### config.mk
export PLATFORM = ihp-sg13g2
export DESIGN_NAME = pwm_decoder
export DESIGN_NICKNAME = d
export VERILOG_FILES = /design/src/rtl/pwm_decoder.sv
export SDC_FILE = /design/constraint.sdc
export NUM_CORES = 1
export LEC_CHECK = 0
export ABC_CLOCK_PERIOD_IN_PS = 1500
export BUFFER_PORTS_ARGS = -buffer_cell sg13g2_buf_2
export CORE_ASPECT_RATIO = 1.25
export CORE_MARGIN = 17
export CORE_UTILIZATION = 45
export DETAILED_ROUTE_END_ITERATION = 10
export MAX_ROUTING_LAYER = Metal4
export PLACE_DENSITY = 0.64
export SLEW_MARGIN = 25
export SYNTH_ARGS = -nofsm -noshare
export SYNTH_HDL_FRONTEND = slang
export SYNTH_SLANG_ARGS = --single-unit
### constraint.sdc
create_clock -name clk_3125KHz -period 1.5 [get_ports clk_3125KHz]
set_input_delay 0.15 -clock clk_3125KHz [delete_from_list [all_inputs] [get_ports clk_3125KHz]]
set_output_delay 0.15 -clock clk_3125KHz [all_outputs]
set_load 0.01 [all_outputs]
### src/rtl/pwm_decoder.sv
`timescale 1ns/1ps
// pwm_decoder: recovers the 4-bit duty value of a 16-slot PWM waveform.
// It synchronises pwm_in, measures the high time and the rise-to-rise period,
// and publishes the duty value with a one-cycle strobe. It also flags
// malformed periods and stuck-high lines, and reports duty 0 when the line
// stays low.
// Ports:
//   clk_3125KHz  system clock, rising edge
//   reset        synchronous active-high reset
//   pwm_in       PWM waveform, may be asynchronous
//   duty_cycle   last recovered duty value, held between updates
//   duty_valid   one-cycle strobe, duty_cycle updated
//   period_err   one-cycle strobe, bad period or stuck-high
//   locked       high while tracking a stable waveform
module pwm_decoder #(
  parameter int unsigned PERIOD      = 16,
  parameter int unsigned DUTY_W      = 4,
  parameter int unsigned CNT_W       = 5,
  parameter int unsigned SYNC_STAGES = 2
) (
  input  logic              clk_3125KHz,
  input  logic              reset,
  input  logic              pwm_in,
  output logic [DUTY_W-1:0] duty_cycle,
  output logic              duty_valid,
  output logic              period_err,
  output logic              locked
);

  localparam logic [CNT_W-1:0] CNT_MAX   = '1;
  localparam logic [CNT_W-1:0] PER_C     = CNT_W'(PERIOD);
  localparam logic [CNT_W-1:0] TIMEOUT_C = CNT_W'(PERIOD - 1);
  localparam logic [CNT_W-1:0] ONE_C     = CNT_W'(1);

  typedef enum logic [1:0] {
    ACQUIRE = 2'd0,
    MEASURE = 2'd1,
    TRACK   = 2'd2
  } state_t;

  state_t state, state_d;

  logic [SYNC_STAGES-1:0] sync_q;
  logic                   s_pwm;
  logic                   s_prev;
  logic                   rise;
  logic                   per_ok;
  logic                   stuck_low;
  logic                   stuck_high;

  logic [CNT_W-1:0] per_cnt;
  logic [CNT_W-1:0] high_cnt;
  logic [CNT_W-1:0] low_cnt;

  logic [DUTY_W-1:0] duty_d;
  logic              valid_d;
  logic              err_d;

  // Input synchroniser plus one-cycle history for edge detection
  always_ff @(posedge clk_3125KHz) begin
    if (reset) begin
      sync_q <= '0;
      s_prev <= 1'b0;
    end else begin
      sync_q <= {sync_q[SYNC_STAGES-2:0], pwm_in};
      s_prev <= s_pwm;
    end
  end

  assign s_pwm  = sync_q[SYNC_STAGES-1];
  assign rise   = s_pwm & ~s_prev;
  assign per_ok = (per_cnt == PER_C);

  // low_cnt holds the previous low cycles, so this cycle is the PERIOD-th low
  assign stuck_low  = ~s_pwm & (low_cnt == TIMEOUT_C);
  // high_cnt only counts the high run that started at the last rise, so
  // reaching PERIOD highs without a rise means the line never dropped
  assign stuck_high = s_pwm & ~rise & (high_cnt == TIMEOUT_C);

  // Period, high-time and low-run counters
  always_ff @(posedge clk_3125KHz) begin
    if (reset) begin
      per_cnt  <= '0;
      high_cnt <= '0;
      low_cnt  <= '0;
    end else begin
      if (rise) begin
        per_cnt  <= ONE_C;
        high_cnt <= ONE_C;
      end else begin
        per_cnt <= (per_cnt == CNT_MAX) ? per_cnt : per_cnt + ONE_C;
        if (s_pwm && (high_cnt != CNT_MAX)) begin
          high_cnt <= high_cnt + ONE_C;
        end
      end
      // Restart the low run after each stuck-low report so it repeats
      if (s_pwm || stuck_low) begin
        low_cnt <= '0;
      end else begin
        low_cnt <= low_cnt + ONE_C;
      end
    end
  end

  // State register
  always_ff @(posedge clk_3125KHz) begin
    if (reset) begin
      state <= ACQUIRE;
    end else begin
      state <= state_d;
    end
  end

  // Next-state logic; a rise outranks the timeouts
  always_comb begin
    state_d = state;
    if (rise) begin
      unique case (state)
        ACQUIRE: state_d = MEASURE;
        MEASURE: state_d = per_ok ? TRACK : MEASURE;
        TRACK:   state_d = per_ok ? TRACK : MEASURE;
        default: state_d = ACQUIRE;
      endcase
    end else if (stuck_low || stuck_high) begin
      state_d = ACQUIRE;
    end
  end

  // Output decode; the first rise after acquire only opens a measurement
  always_comb begin
    duty_d  = duty_cycle;
    valid_d = 1'b0;
    err_d   = 1'b0;
    if (rise) begin
      if (state != ACQUIRE) begin
        if (per_ok) begin
          duty_d  = high_cnt[DUTY_W-1:0];
          valid_d = 1'b1;
        end else begin
          err_d = 1'b1;
        end
      end
    end else if (stuck_low) begin
      duty_d  = '0;
      valid_d = 1'b1;
    end else if (stuck_high) begin
      err_d = 1'b1;
    end
  end

  // Registered outputs
  always_ff @(posedge clk_3125KHz) begin
    if (reset) begin
      duty_cycle <= '0;
      duty_valid <= 1'b0;
      period_err <= 1'b0;
      locked     <= 1'b0;
    end else begin
      duty_cycle <= duty_d;
      duty_valid <= valid_d;
      period_err <= err_d;
      locked     <= (state_d == TRACK);
    end
  end

endmodule

==> impl_metrics.csv, run 1 <==
group,metric,value,unit
pwr,finalPower,1.31,mW
layout,drive_gt1_share,11.5,%
clock_tree,cts_tree,"done",
layout,fill_cells,262,
sta,fmax,876,MHz
clock_tree,postCtsSetupBuffers,0,
layout,instances_no_fill,165,
worst_setup_path,critPathLaunchType,"flop",
layout,syn2layout_area_growth,16.1,%
floorplanning,taps,0,
pwr,p_leak,142,nW
clock_tree,clock-sinks,27,
pwr,clkPwrFrac,20.6,%
place,place_hpwl,2260,um
floorplanning,fp.dieW,96.6,um
global_routing,antenna_found_initial,0,
worst_setup_path,worstPathMaxFanout,5,
logic_synthesis,syn_area,2200,um^2
route,drc,0,
clock_tree,cts_inserted_buffers,5,
sta,fin_skew,0.00383,ns
status,outcome,"finished clean",
route,totalWireLength,2970,um
worst_setup_path,cp.arrival,1.21,ns
pwr,power_switching,0.183,mW
layout,antenna_cells,0,
place,place_area,2480,um^2
sta,fin_setup_tns,0,ns
logic_synthesis,synthCells,123,
logic_synthesis,ys_ff_latch,27,
sta,max_slew_margin,90.4,%
sta,finalSetupViolations,0,
worst_setup_path,path_class,"flop to flop",
worst_setup_path,required,1.57,ns
logic_synthesis,ys.flop_type,"dfrbpq_1",
clock_tree,clockBufferDepth,2,
sta,fanout_violations,0,
route,route.detailed.wl_per_inst,18.0,um
sta,rsz0062_at_grt,"no",
worst_hold_path,hold_class,"primary input to flop",
pwr,comb_power_share,2.9,%
clock_tree,clockRootBuffer,"buf_4",
logic_synthesis,avgSynthCellArea,17.9,um^2
place,place.gp.congestion,0.533,
pwr,internal_power,1.13,mW
route,ant_nets,0,
floorplanning,coreArea,4680,um^2
floorplanning,ioPinCount,10,
sta,holdWs,0.111,ns
place,port-buffer-count,9,
floorplanning,start_util,47.1,%
pwr,swShare,13.9,%
route,avgViaCountPerCell,5.47,
global_routing,grt_usage,6.05,%
logic_synthesis,seq_area_frac_synth,60.0,%
run,max_cap_violations,0,
pwr,peakVddDrop,3.47,mV
layout,fin_area,2560,um^2
sta,fin_crit,1.14,ns
global_routing,grt_max_degree,9,
place,dp.cells,159,
global_routing,grt_pass1_wl,4910,um
route,drtPass1Iterations,4,
floorplanning,die_area,10800,um^2
sta,finalHoldViolCount,0,
clock_tree,ctsResizeCount,0,
clock_tree,clk_pin_slew,0.05,ns
clock_tree,cts_hold_buffers,0,
route,drt_iter0_markers,31,
floorplanning,die_y,112,um
route,num_vias,902,
pwr,cellPowerDensity,514,nW/um^2
sta,tightest_slew,0.241,ns
layout,nets,169,
pwr,pwr-share-seq,76.5,%
sta,drv_slew,0,
floorplanning,row_count,20,
clock_tree,htreeDepth,2,
sta,post-route-period-util,76.1,%
global_routing,grt_pass1_vias,847,
layout,mostFrequentLayoutCells,"27 x dfrbpq_1, 27 x tiehi, 18 x a21oi_1",
worst_setup_path,end_kind,"flop",
logic_synthesis,ys_types,22,
logic_synthesis,yosys_warnings,1,
global_routing,overflow,0,
clock_tree,clock_latency,0.19,ns
-- per-stage QoR --
step                      util (%)  worst slack (ns)
after floorplan                  -             0.529
after global placement        53.0             0.398
after detailed placement      53.0             0.376
after CTS                     54.7             0.355
after global routing          54.7             0.217
final                         54.7             0.358
-- synthesized netlist by cell type (2+ instances only) --
library cell,n,area [um^2]
nand2_1,11,79.8
and4_1,2,29.0
nor2_1,13,94.3
inv_1,4,21.8
o21ai_1,4,36.3
nor3_1,7,63.5
nand3_1,9,81.6
and2_1,3,27.2
nor2b_1,7,63.5
nand4_1,3,32.7
buf_1,2,14.5
and3_1,2,25.4
a21oi_1,18,163
xor2_1,3,43.5
nor2b_2,2,25.4
dfrbpq_1,27,1320
-- registers in the layout, summed over array words and instances, names as in the netlist --
signal      count
locked          1
low_cnt         5
duty_valid      1
state           2
s_prev          1
per_cnt         5
high_cnt        5
sync_q          2
duty_cycle      4
period_err      1
-- layer usage --
| metal | track usage, % | share of wire, % | wire length (um) | vias to the layer above |
|---|---|---|---|---|
| Metal1 | - | - | - | 502 |
| Metal2 | 12.7 | 60 | 1780 | 396 |
| Metal3 | 5.60 | 39 | 1150 | 4 |
| Metal4 | 0 | 1.5 | 44 | 0 |
| Metal5 | - | 0 | 0 | - |
-- critical path, stage by stage, from the launching register on --
cell,delay [ns]
dfrbpq_1,0.24
nand4_1,0.20
nor3_1,0.24
a21o_2,0.16
nand3_1,0.10
a21oi_1,0.08
-- logic make-up (layout without fill, tap and decap cells) --
family	count (synthesis)	count (layout)	share of synthesized area, %
other	1	27	0.329
AOI/OAI and AO/OA	23	23	9.72
and+or+nand+nor	62	62	25.6
buffers and inverters	6	22	1.65
DFF	27	27	60.0
xor gates and xnor gates	4	4	2.64
-- power groups by stage --
| stage | clock network (mW) | registers [mW] | logic [mW] |
|---|---|---|---|
| floorplan | 0 | 1.01 | 0.0296 |
| global placement | 0 | 1.02 | 0.0376 |
| detailed placement | 0 | 1.02 | 0.0382 |
| CTS | 0.284 | 1.00 | 0.0383 |
| global route | 0.316 | 1.00 | 0.0443 |
| finish | 0.270 | 1.01 | 0.0387 |
-- worst paths after layout --
path	start	endpoint	slack, ns	cells past startpoint
hold / removal	pwm_in	sync_q[0]	0.11	2
hold reg to reg	sync_q[0]	sync_q[1]	0.26	1
setup / recovery	low_cnt[0]	duty_cycle[3]	0.36	5
setup reg to reg	low_cnt[0]	duty_cycle[3]	0.36	5
-- area by class of cell --
class                      instances  area (um^2)  share of cell area (%)
sequential                        27         1320                    51.7
multi-input combinational         89          836                    32.7
tie                               27          196                    7.66
timing repair buffer              12          103                    4.04
clock buffer                       5         72.6                    2.84
inverter                           4         21.8                   0.851
clock inverter                     1         5.44                   0.213
Note: power is estimated with default switching activity, not from simulation.
==> inputs of run 2 (changes only) <==
Settings changed: ABC_CLOCK_PERIOD_IN_PS 1500 to 1050, PLACE_DENSITY 0.64 to 0.66.
Clock period 1.5 ns to 1.05 ns, I/O delays scaled along.
==> run 2 against run 1 <==
Clock skew is essentially flat; maximum frequency grew 17%; largest cell class unchanged; global-route usage is essentially flat; worst hold slack lost 0.049 ns; total power grew 43%; utilization grew 2.1 points; combinational power grew 77%; register-to-register slack lost 0.29 ns; die area is the same.
==> impl_metrics.csv, run 2 (same netlist as run 1, synthesis figures left out) <==
group,metric,value,unit
sta,fanout_violations,0,
sta,holdWs,0.0617,ns
global_routing,use_metal4,0,%
layout,drive_gt1_share,14.9,%
worst_setup_path,regToRegSetupSlack,0.07,ns
sta,drv_slew,0,
layout,layout_commonest_cell,"tiehi",
clock_tree,cts_tree,"done",
layout,seqCellArea,1330,um^2
place,port-buffer-count,9,
sta,post-route-period-util,93.2,%
status,outcome,"finished clean",
place,place_hpwl,2300,um
layout,mostFrequentLayoutCells,"27 x tiehi, 23 x dfrbpq_1, 18 x a21oi_1",
run,max_cap_violations,0,
global_routing,top_usage_layer,"Metal2",
worst_hold_path,hold_class,"primary input to flop",
route,drtPass1Iterations,4,
worst_setup_path,startpoint,"sync_q[1]",
floorplanning,fp.dieW,96.6,um
clock_tree,clk_pin_slew,0.05,ns
worst_setup_path,crit_path_end,"per_cnt[2]",
global_routing,grt_util_metal3,6.04,%
floorplanning,ioPinCount,10,
sta,finalSetupViolations,0,
global_routing,antenna_found_initial,0,
worst_setup_path,end_kind,"flop",
floorplanning,coreArea,4680,um^2
route,ant_nets,0,
place,dp_slack,0.0535,ns
worst_setup_path,cp.arrival,1.04,ns
layout,reg_top3,"high_cnt: 5 flops, low_cnt: 5 flops, per_cnt: 5 flops",
route,avgViaCountPerCell,5.30,
worst_setup_path,critical-path-slowest-cell,"dfrbpq_2",
clock_tree,clockBufferDepth,2,
route,drt_iter0_markers,60,
route,totalWireLength,3020,um
worst_setup_path,critPathBufInv,2,
route,num_vias,928,
clock_tree,htreeDepth,2,
sta,fin_setup_tns,0,ns
global_routing,overflow,0,
place,place.gp.congestion,0.533,
layout,antenna_cells,0,
floorplanning,taps,0,
floorplanning,row_count,20,
clock_tree,cts_inserted_buffers,5,
route,drc,0,
worst_setup_path,rr_endpoint,"per_cnt[2]",
layout,fill_cells,262,
global_routing,grt_max_degree,9,
sta,finalHoldViolCount,0,
clock_tree,cts_hold_buffers,0,
sta,fmax,1020,MHz
sta,tightest_slew,0.202,ns
global_routing,grtUsagemetal2,12.2,%
layout,multi_input_area,851,um^2
clock_tree,clock-sinks,27,
pwr,peakVddDrop,5.69,mV
layout,syn2layout_area_growth,20.5,%
sta,fin_ws,0.0718,ns
worst_setup_path,path_delay_family,"simple AND/OR/NAND/NOR gates",
route,route.detailed.wl_per_inst,17.3,um
sta,fin_crit,0.978,ns
pwr,p_leak,135,nW
place,dp.cells,166,
worst_setup_path,path_class,"flop to flop",
worst_setup_path,worstPathMaxFanout,8,
sta,max_slew_margin,92.0,%
global_routing,grt_pass1_wl,5000,um
worst_setup_path,required,1.12,ns
layout,nets,179,
pwr,cellPowerDensity,710,nW/um^2
floorplanning,die_area,10800,um^2
worst_setup_path,crit_cells,5,
worst_setup_path,r2r_cells,5,
sta,fin_skew,0.00416,ns
worst_setup_path,crit_path_cell_trace,"nor2b_2 -> buf_1 -> buf_2 -> or2_2 -> nor3_1",
worst_setup_path,slowest_delay,0.22,ns
layout,instances_no_fill,175,
floorplanning,die_y,112,um
clock_tree,clockRootBuffer,"buf_4",
layout,final_util,56.7,%
worst_setup_path,rr_startpoint,"sync_q[1]",
worst_setup_path,critPathLaunchType,"flop",
floorplanning,start_util,47.1,%
global_routing,grt_pass1_vias,868,
clock_tree,clock_latency,0.20,ns
sta,rsz0062_at_grt,"yes",
global_routing,grt_usage,6.09,%
run 2: cell count changes in the layout (fill, tap and decap cells not counted):
| cell | previous run | this run |
|---|---|---|
| dfrbpq_1 | 27 | 23 |
| nor3_2 | 0 | 2 |
| buf_1 | 3 | 12 |
| nor3_1 | 7 | 5 |
| buf_2 | 9 | 10 |
| dfrbpq_2 | 0 | 4 |
run 2: repair_timing:
| action | 4_1_cts | 5_1_grt |
|---|---|---|
| gates resized for setup | 0 | 6 |
| setup endpoints to repair | 0 | 7 |
| setup buffers | 0 | 3 |
run 2: how the worst min path moves through the flow:
| stage | startpoint | end | cells past startpoint | slack [ns] |
|---|---|---|---|---|
| finish | pwm_in | sync_q[0] | 2 | 0.06 |
| global route | pwm_in | sync_q[0] | 2 | 0.04 |
| CTS | pwm_in | sync_q[0] | 2 | 0.06 |
| detailed placement | sync_q[0] | sync_q[1] | 1 | 0.26 |
| global placement | sync_q[0] | sync_q[1] | 1 | 0.26 |
| floorplan | reset | duty_cycle[3] | 1 | 0.16 |
run 2: power breakdown:
group / switching [mW] / internal (mW)
clock network: 0.205 / 0.179
registers: 0.0138 / 1.42
logic: 0.0431 / 0.0254
total: 0.262 / 1.62
run 2: through the flow:
stage / instance area [um^2] / power [mW]
2_1_floorplan: 2390 / 1.49
5_1_grt: 2650 / 1.95
6_report: 2650 / 1.88
3_3_place_gp: 2530 / 1.51
3_5_place_dp: 2530 / 1.51
4_1_cts: 2610 / 1.89
run 2: per-layer routing:
metal   up-vias  wire, um
Metal3       12      1190
Metal1      521         -
Metal2      395      1800
Metal5        -         0
Metal4        0        35
run 2: area by class of cell:
cell class / count / area share, %
sequential: 27 / 50.1
inverter: 4 / 0.820
timing repair buffer: 22 / 6.70
clock inverter: 1 / 0.205
multi-input combinational: 89 / 32.1
clock buffer: 5 / 2.73
tie: 27 / 7.38
run 2: worst reg2reg max path, stage delays in order (launching register included):
cell and delay, ns:
dfrbpq_2 0.22, nor2b_2 0.09, buf_1 0.09, buf_2 0.11
or2_2 0.20, nor3_1 0.13
==> inputs of run 3 (changes only) <==
--- a/config.mk
+++ b/config.mk
@@ -7,2 +7,3 @@
 export LEC_CHECK = 0
+export ABC_AREA = 1
 export ABC_CLOCK_PERIOD_IN_PS = 1050
==> constraint.sdc (replaced) <==
create_clock -name clk_3125KHz -period 1.05 [get_ports clk_3125KHz]
set_input_delay 0.315 -clock clk_3125KHz [delete_from_list [all_inputs] [get_ports clk_3125KHz]]
set_output_delay 0.315 -clock clk_3125KHz [all_outputs]
set_load 0.01 [all_outputs]
==> run 3 against run 2 <==
Sequential share of layout area fell by 0.74 points; flip-flop and latch count did not move; non-clock buffer count fell by 11; clock-buffer cell count unchanged; final area increased by 1.2%; sequential power hardly changed; worst hold slack improved by 0.20 ns; routed wire length is 3.9% higher; global-route usage rose by 0.34 points; clock skew up 0.00059 ns.
==> impl_metrics.csv, run 3 <==
group,metric,value,unit
pwr,cellPowerDensity,714,nW/um^2
logic_synthesis,synth.most_common_cell,"dfrbpq_1",
route,drc,0,
sta,fmax,1040,MHz
route,drt-metal2-wl,1850,um
clock_tree,clk_pin_slew,0.05,ns
global_routing,grt_pass1_wl,5440,um
sta,fin_skew,0.00474,ns
floorplanning,taps,0,
sta,fin_crit,0.958,ns
pwr,peakVddDrop,3.96,mV
worst_setup_path,cp.arrival,1.04,ns
global_routing,grt_usage,6.42,%
worst_setup_path,path_class,"flop to flop",
clock_tree,htreeDepth,2,
logic_synthesis,synth_area_leaders,"dfrbpq_1 57%, nand2_1 7.2%, nor2_1 6.6%, a21oi_1 5.1%, inv_1 4.5%",
sta,max_slew_margin,93.3,%
layout,fin_area,2690,um^2
worst_hold_path,hold_class,"primary input to flop",
sta,post-route-period-util,91.3,%
place,port-buffer-count,9,
clock_tree,cts_tree,"done",
layout,antenna_cells,0,
layout,syn2layout_area_growth,16.2,%
status,outcome,"finished clean",
logic_synthesis,yosys.area.top_type_share,57.2,%
logic_synthesis,syn_area,2310,um^2
route,wl_metal4,63,um
route,avgViaCountPerCell,5.05,
layout,layout_commonest_cell,"tiehi",
clock_tree,clockBufferDepth,2,
pwr,finalPower,1.92,mW
floorplanning,fp.dieW,98.1,um
pwr,p_leak,138,nW
route,totalWireLength,3140,um
floorplanning,die_y,114,um
sta,fanout_violations,0,
sta,drv_slew,0,
global_routing,grt_max_degree,8,
clock_tree,cts_hold_buffers,0,
route,drt_iter0_markers,52,
place,dp_slack,0.0823,ns
floorplanning,start_util,48.3,%
run,max_cap_violations,0,
logic_synthesis,seq_area_frac_synth,57.2,%
logic_synthesis,synthCells,147,
logic_synthesis,avgSynthCellArea,15.7,um^2
logic_synthesis,ys_types,21,
global_routing,overflow,0,
worst_setup_path,critPathLaunchType,"flop",
layout,mostFrequentLayoutCells,"27 x tiehi, 25 x dfrbpq_1, 22 x nand2_1",
sta,fin_setup_tns,0,ns
floorplanning,row_count,20,
floorplanning,ioPinCount,10,
clock_tree,clock_latency,0.19,ns
route,ant_nets,0,
logic_synthesis,yosys_warnings,1,
sta,fin_ws,0.0918,ns
layout,final_util,56.1,%
layout,reg_top3,"high_cnt: 5 flops, low_cnt: 5 flops, per_cnt: 5 flops",
worst_setup_path,required,1.13,ns
place,place_hpwl,2590,um
global_routing,antenna_found_initial,0,
floorplanning,die_area,11200,um^2
logic_synthesis,ys.flop_type,"dfrbpq_1",
floorplanning,coreArea,4790,um^2
place,place.gp.congestion,0.568,
sta,finalSetupViolations,0,
logic_synthesis,synth_common_cells,"27 x dfrbpq_1, 23 x nand2_1, 21 x nor2_1",
clock_tree,clockRootBuffer,"buf_4",
global_routing,grt_pass1_vias,970,
sta,finalHoldViolCount,0,
clock_tree,clock-sinks,27,
sta,tightest_slew,0.168,ns
worst_setup_path,worstPathMaxFanout,4,
route,wl_metal3,1230,um
logic_synthesis,synth_largest_area_cell,"dfrbpq_1",
sta,rsz0062_at_grt,"yes",
clock_tree,cts_inserted_buffers,5,
worst_setup_path,end_kind,"flop",
route,num_vias,954,
layout,nets,193,
route,drtPass1Iterations,4,
logic_synthesis,ys_ff_latch,27,
layout,drive_gt1_share,19.0,%
route,route.detailed.wl_per_inst,16.6,um
place,place_area,2590,um^2
==> run 3: cell types whose count changed in the layout (fill, tap and decap cells not counted), moves of 3 or more <==
cell / previous run / this run
nand4_1: 3 / 0
buf_1: 12 / 1
inv_2: 0 / 3
nand2_1: 11 / 22
nor2_1: 13 / 21
nand2_2: 0 / 6
a21oi_1: 18 / 12
inv_1: 5 / 20
xor2_1: 3 / 0
nor2_2: 0 / 4
nand3_1: 9 / 6
==> run 3: area by class of cell <==
class                   instances  area (um^2)
clock buffers                   5         72.6
clock inverters                 1         5.44
fillers                       283         2100
inverters                      22          125
multi-input cells              96          858
flip-flops and latches         27         1330
tie cells                      27          196
repair buffers                 11          103
==> run 3: kinds of logic after synthesis <==
family	share of synthesized area (%)
and+or+nand+nor	28.6
DFF	57.2
buffers and inverters	5.73
AOI/OAI and AO/OA	6.91
xor gates and xnor gates	1.26
other	0.314
==> run 3: through the flow <==
stage / hold slack [ns] / instances
after floorplan: 0.246 / 173
after global placement: 0.247 / 182
after detailed placement: 0.252 / 182
after CTS: 0.251 / 188
after global routing: 0.248 / 189
final: 0.258 / 189
==> run 3: timing repair <==
action	in CTS	in global routing
setup buffers	0	1
gates resized for setup	0	4
setup endpoints to repair	0	7
==> run 3: worst paths after layout <==
kind / cells past startpoint / from / endpoint / slack [ns]
setup / recovery: 8 / low_cnt[0] / duty_cycle[2] / 0.09
hold / removal: 2 / reset / high_cnt[0] / 0.26
setup reg to reg: 8 / low_cnt[0] / duty_cycle[2] / 0.09
hold reg to reg: 1 / sync_q[0] / sync_q[1] / 0.26
==> run 3: worst max-delay path, cell delays in order (launching register included) <==
cell and delay, ns:
dfrbpq_2 0.20, nand2_2 0.06, nor2b_2 0.07, nand3_1 0.12, buf_1 0.10, a21oi_2 0.10, nand3_1 0.10, nand2_1 0.06
nor2_2 0.03
==> run 3: metal layers <==
layer | GRT usage [%] | share of wire, % | vias to the layer above
Metal3 | 6.55 | 39 | 12
Metal1 | - | - | 537
Metal2 | 12.7 | 59 | 405
Metal5 | - | 0 | -
Metal4 | 0 | 2.0 | 0
==> run 3: power by group <==
part / total, mW / switching [mW] / internal, mW
clock network: 0.380 / 0.201 / 0.179
registers: 1.44 / 0.0132 / 1.43
logic: 0.0975 / 0.0603 / 0.0372
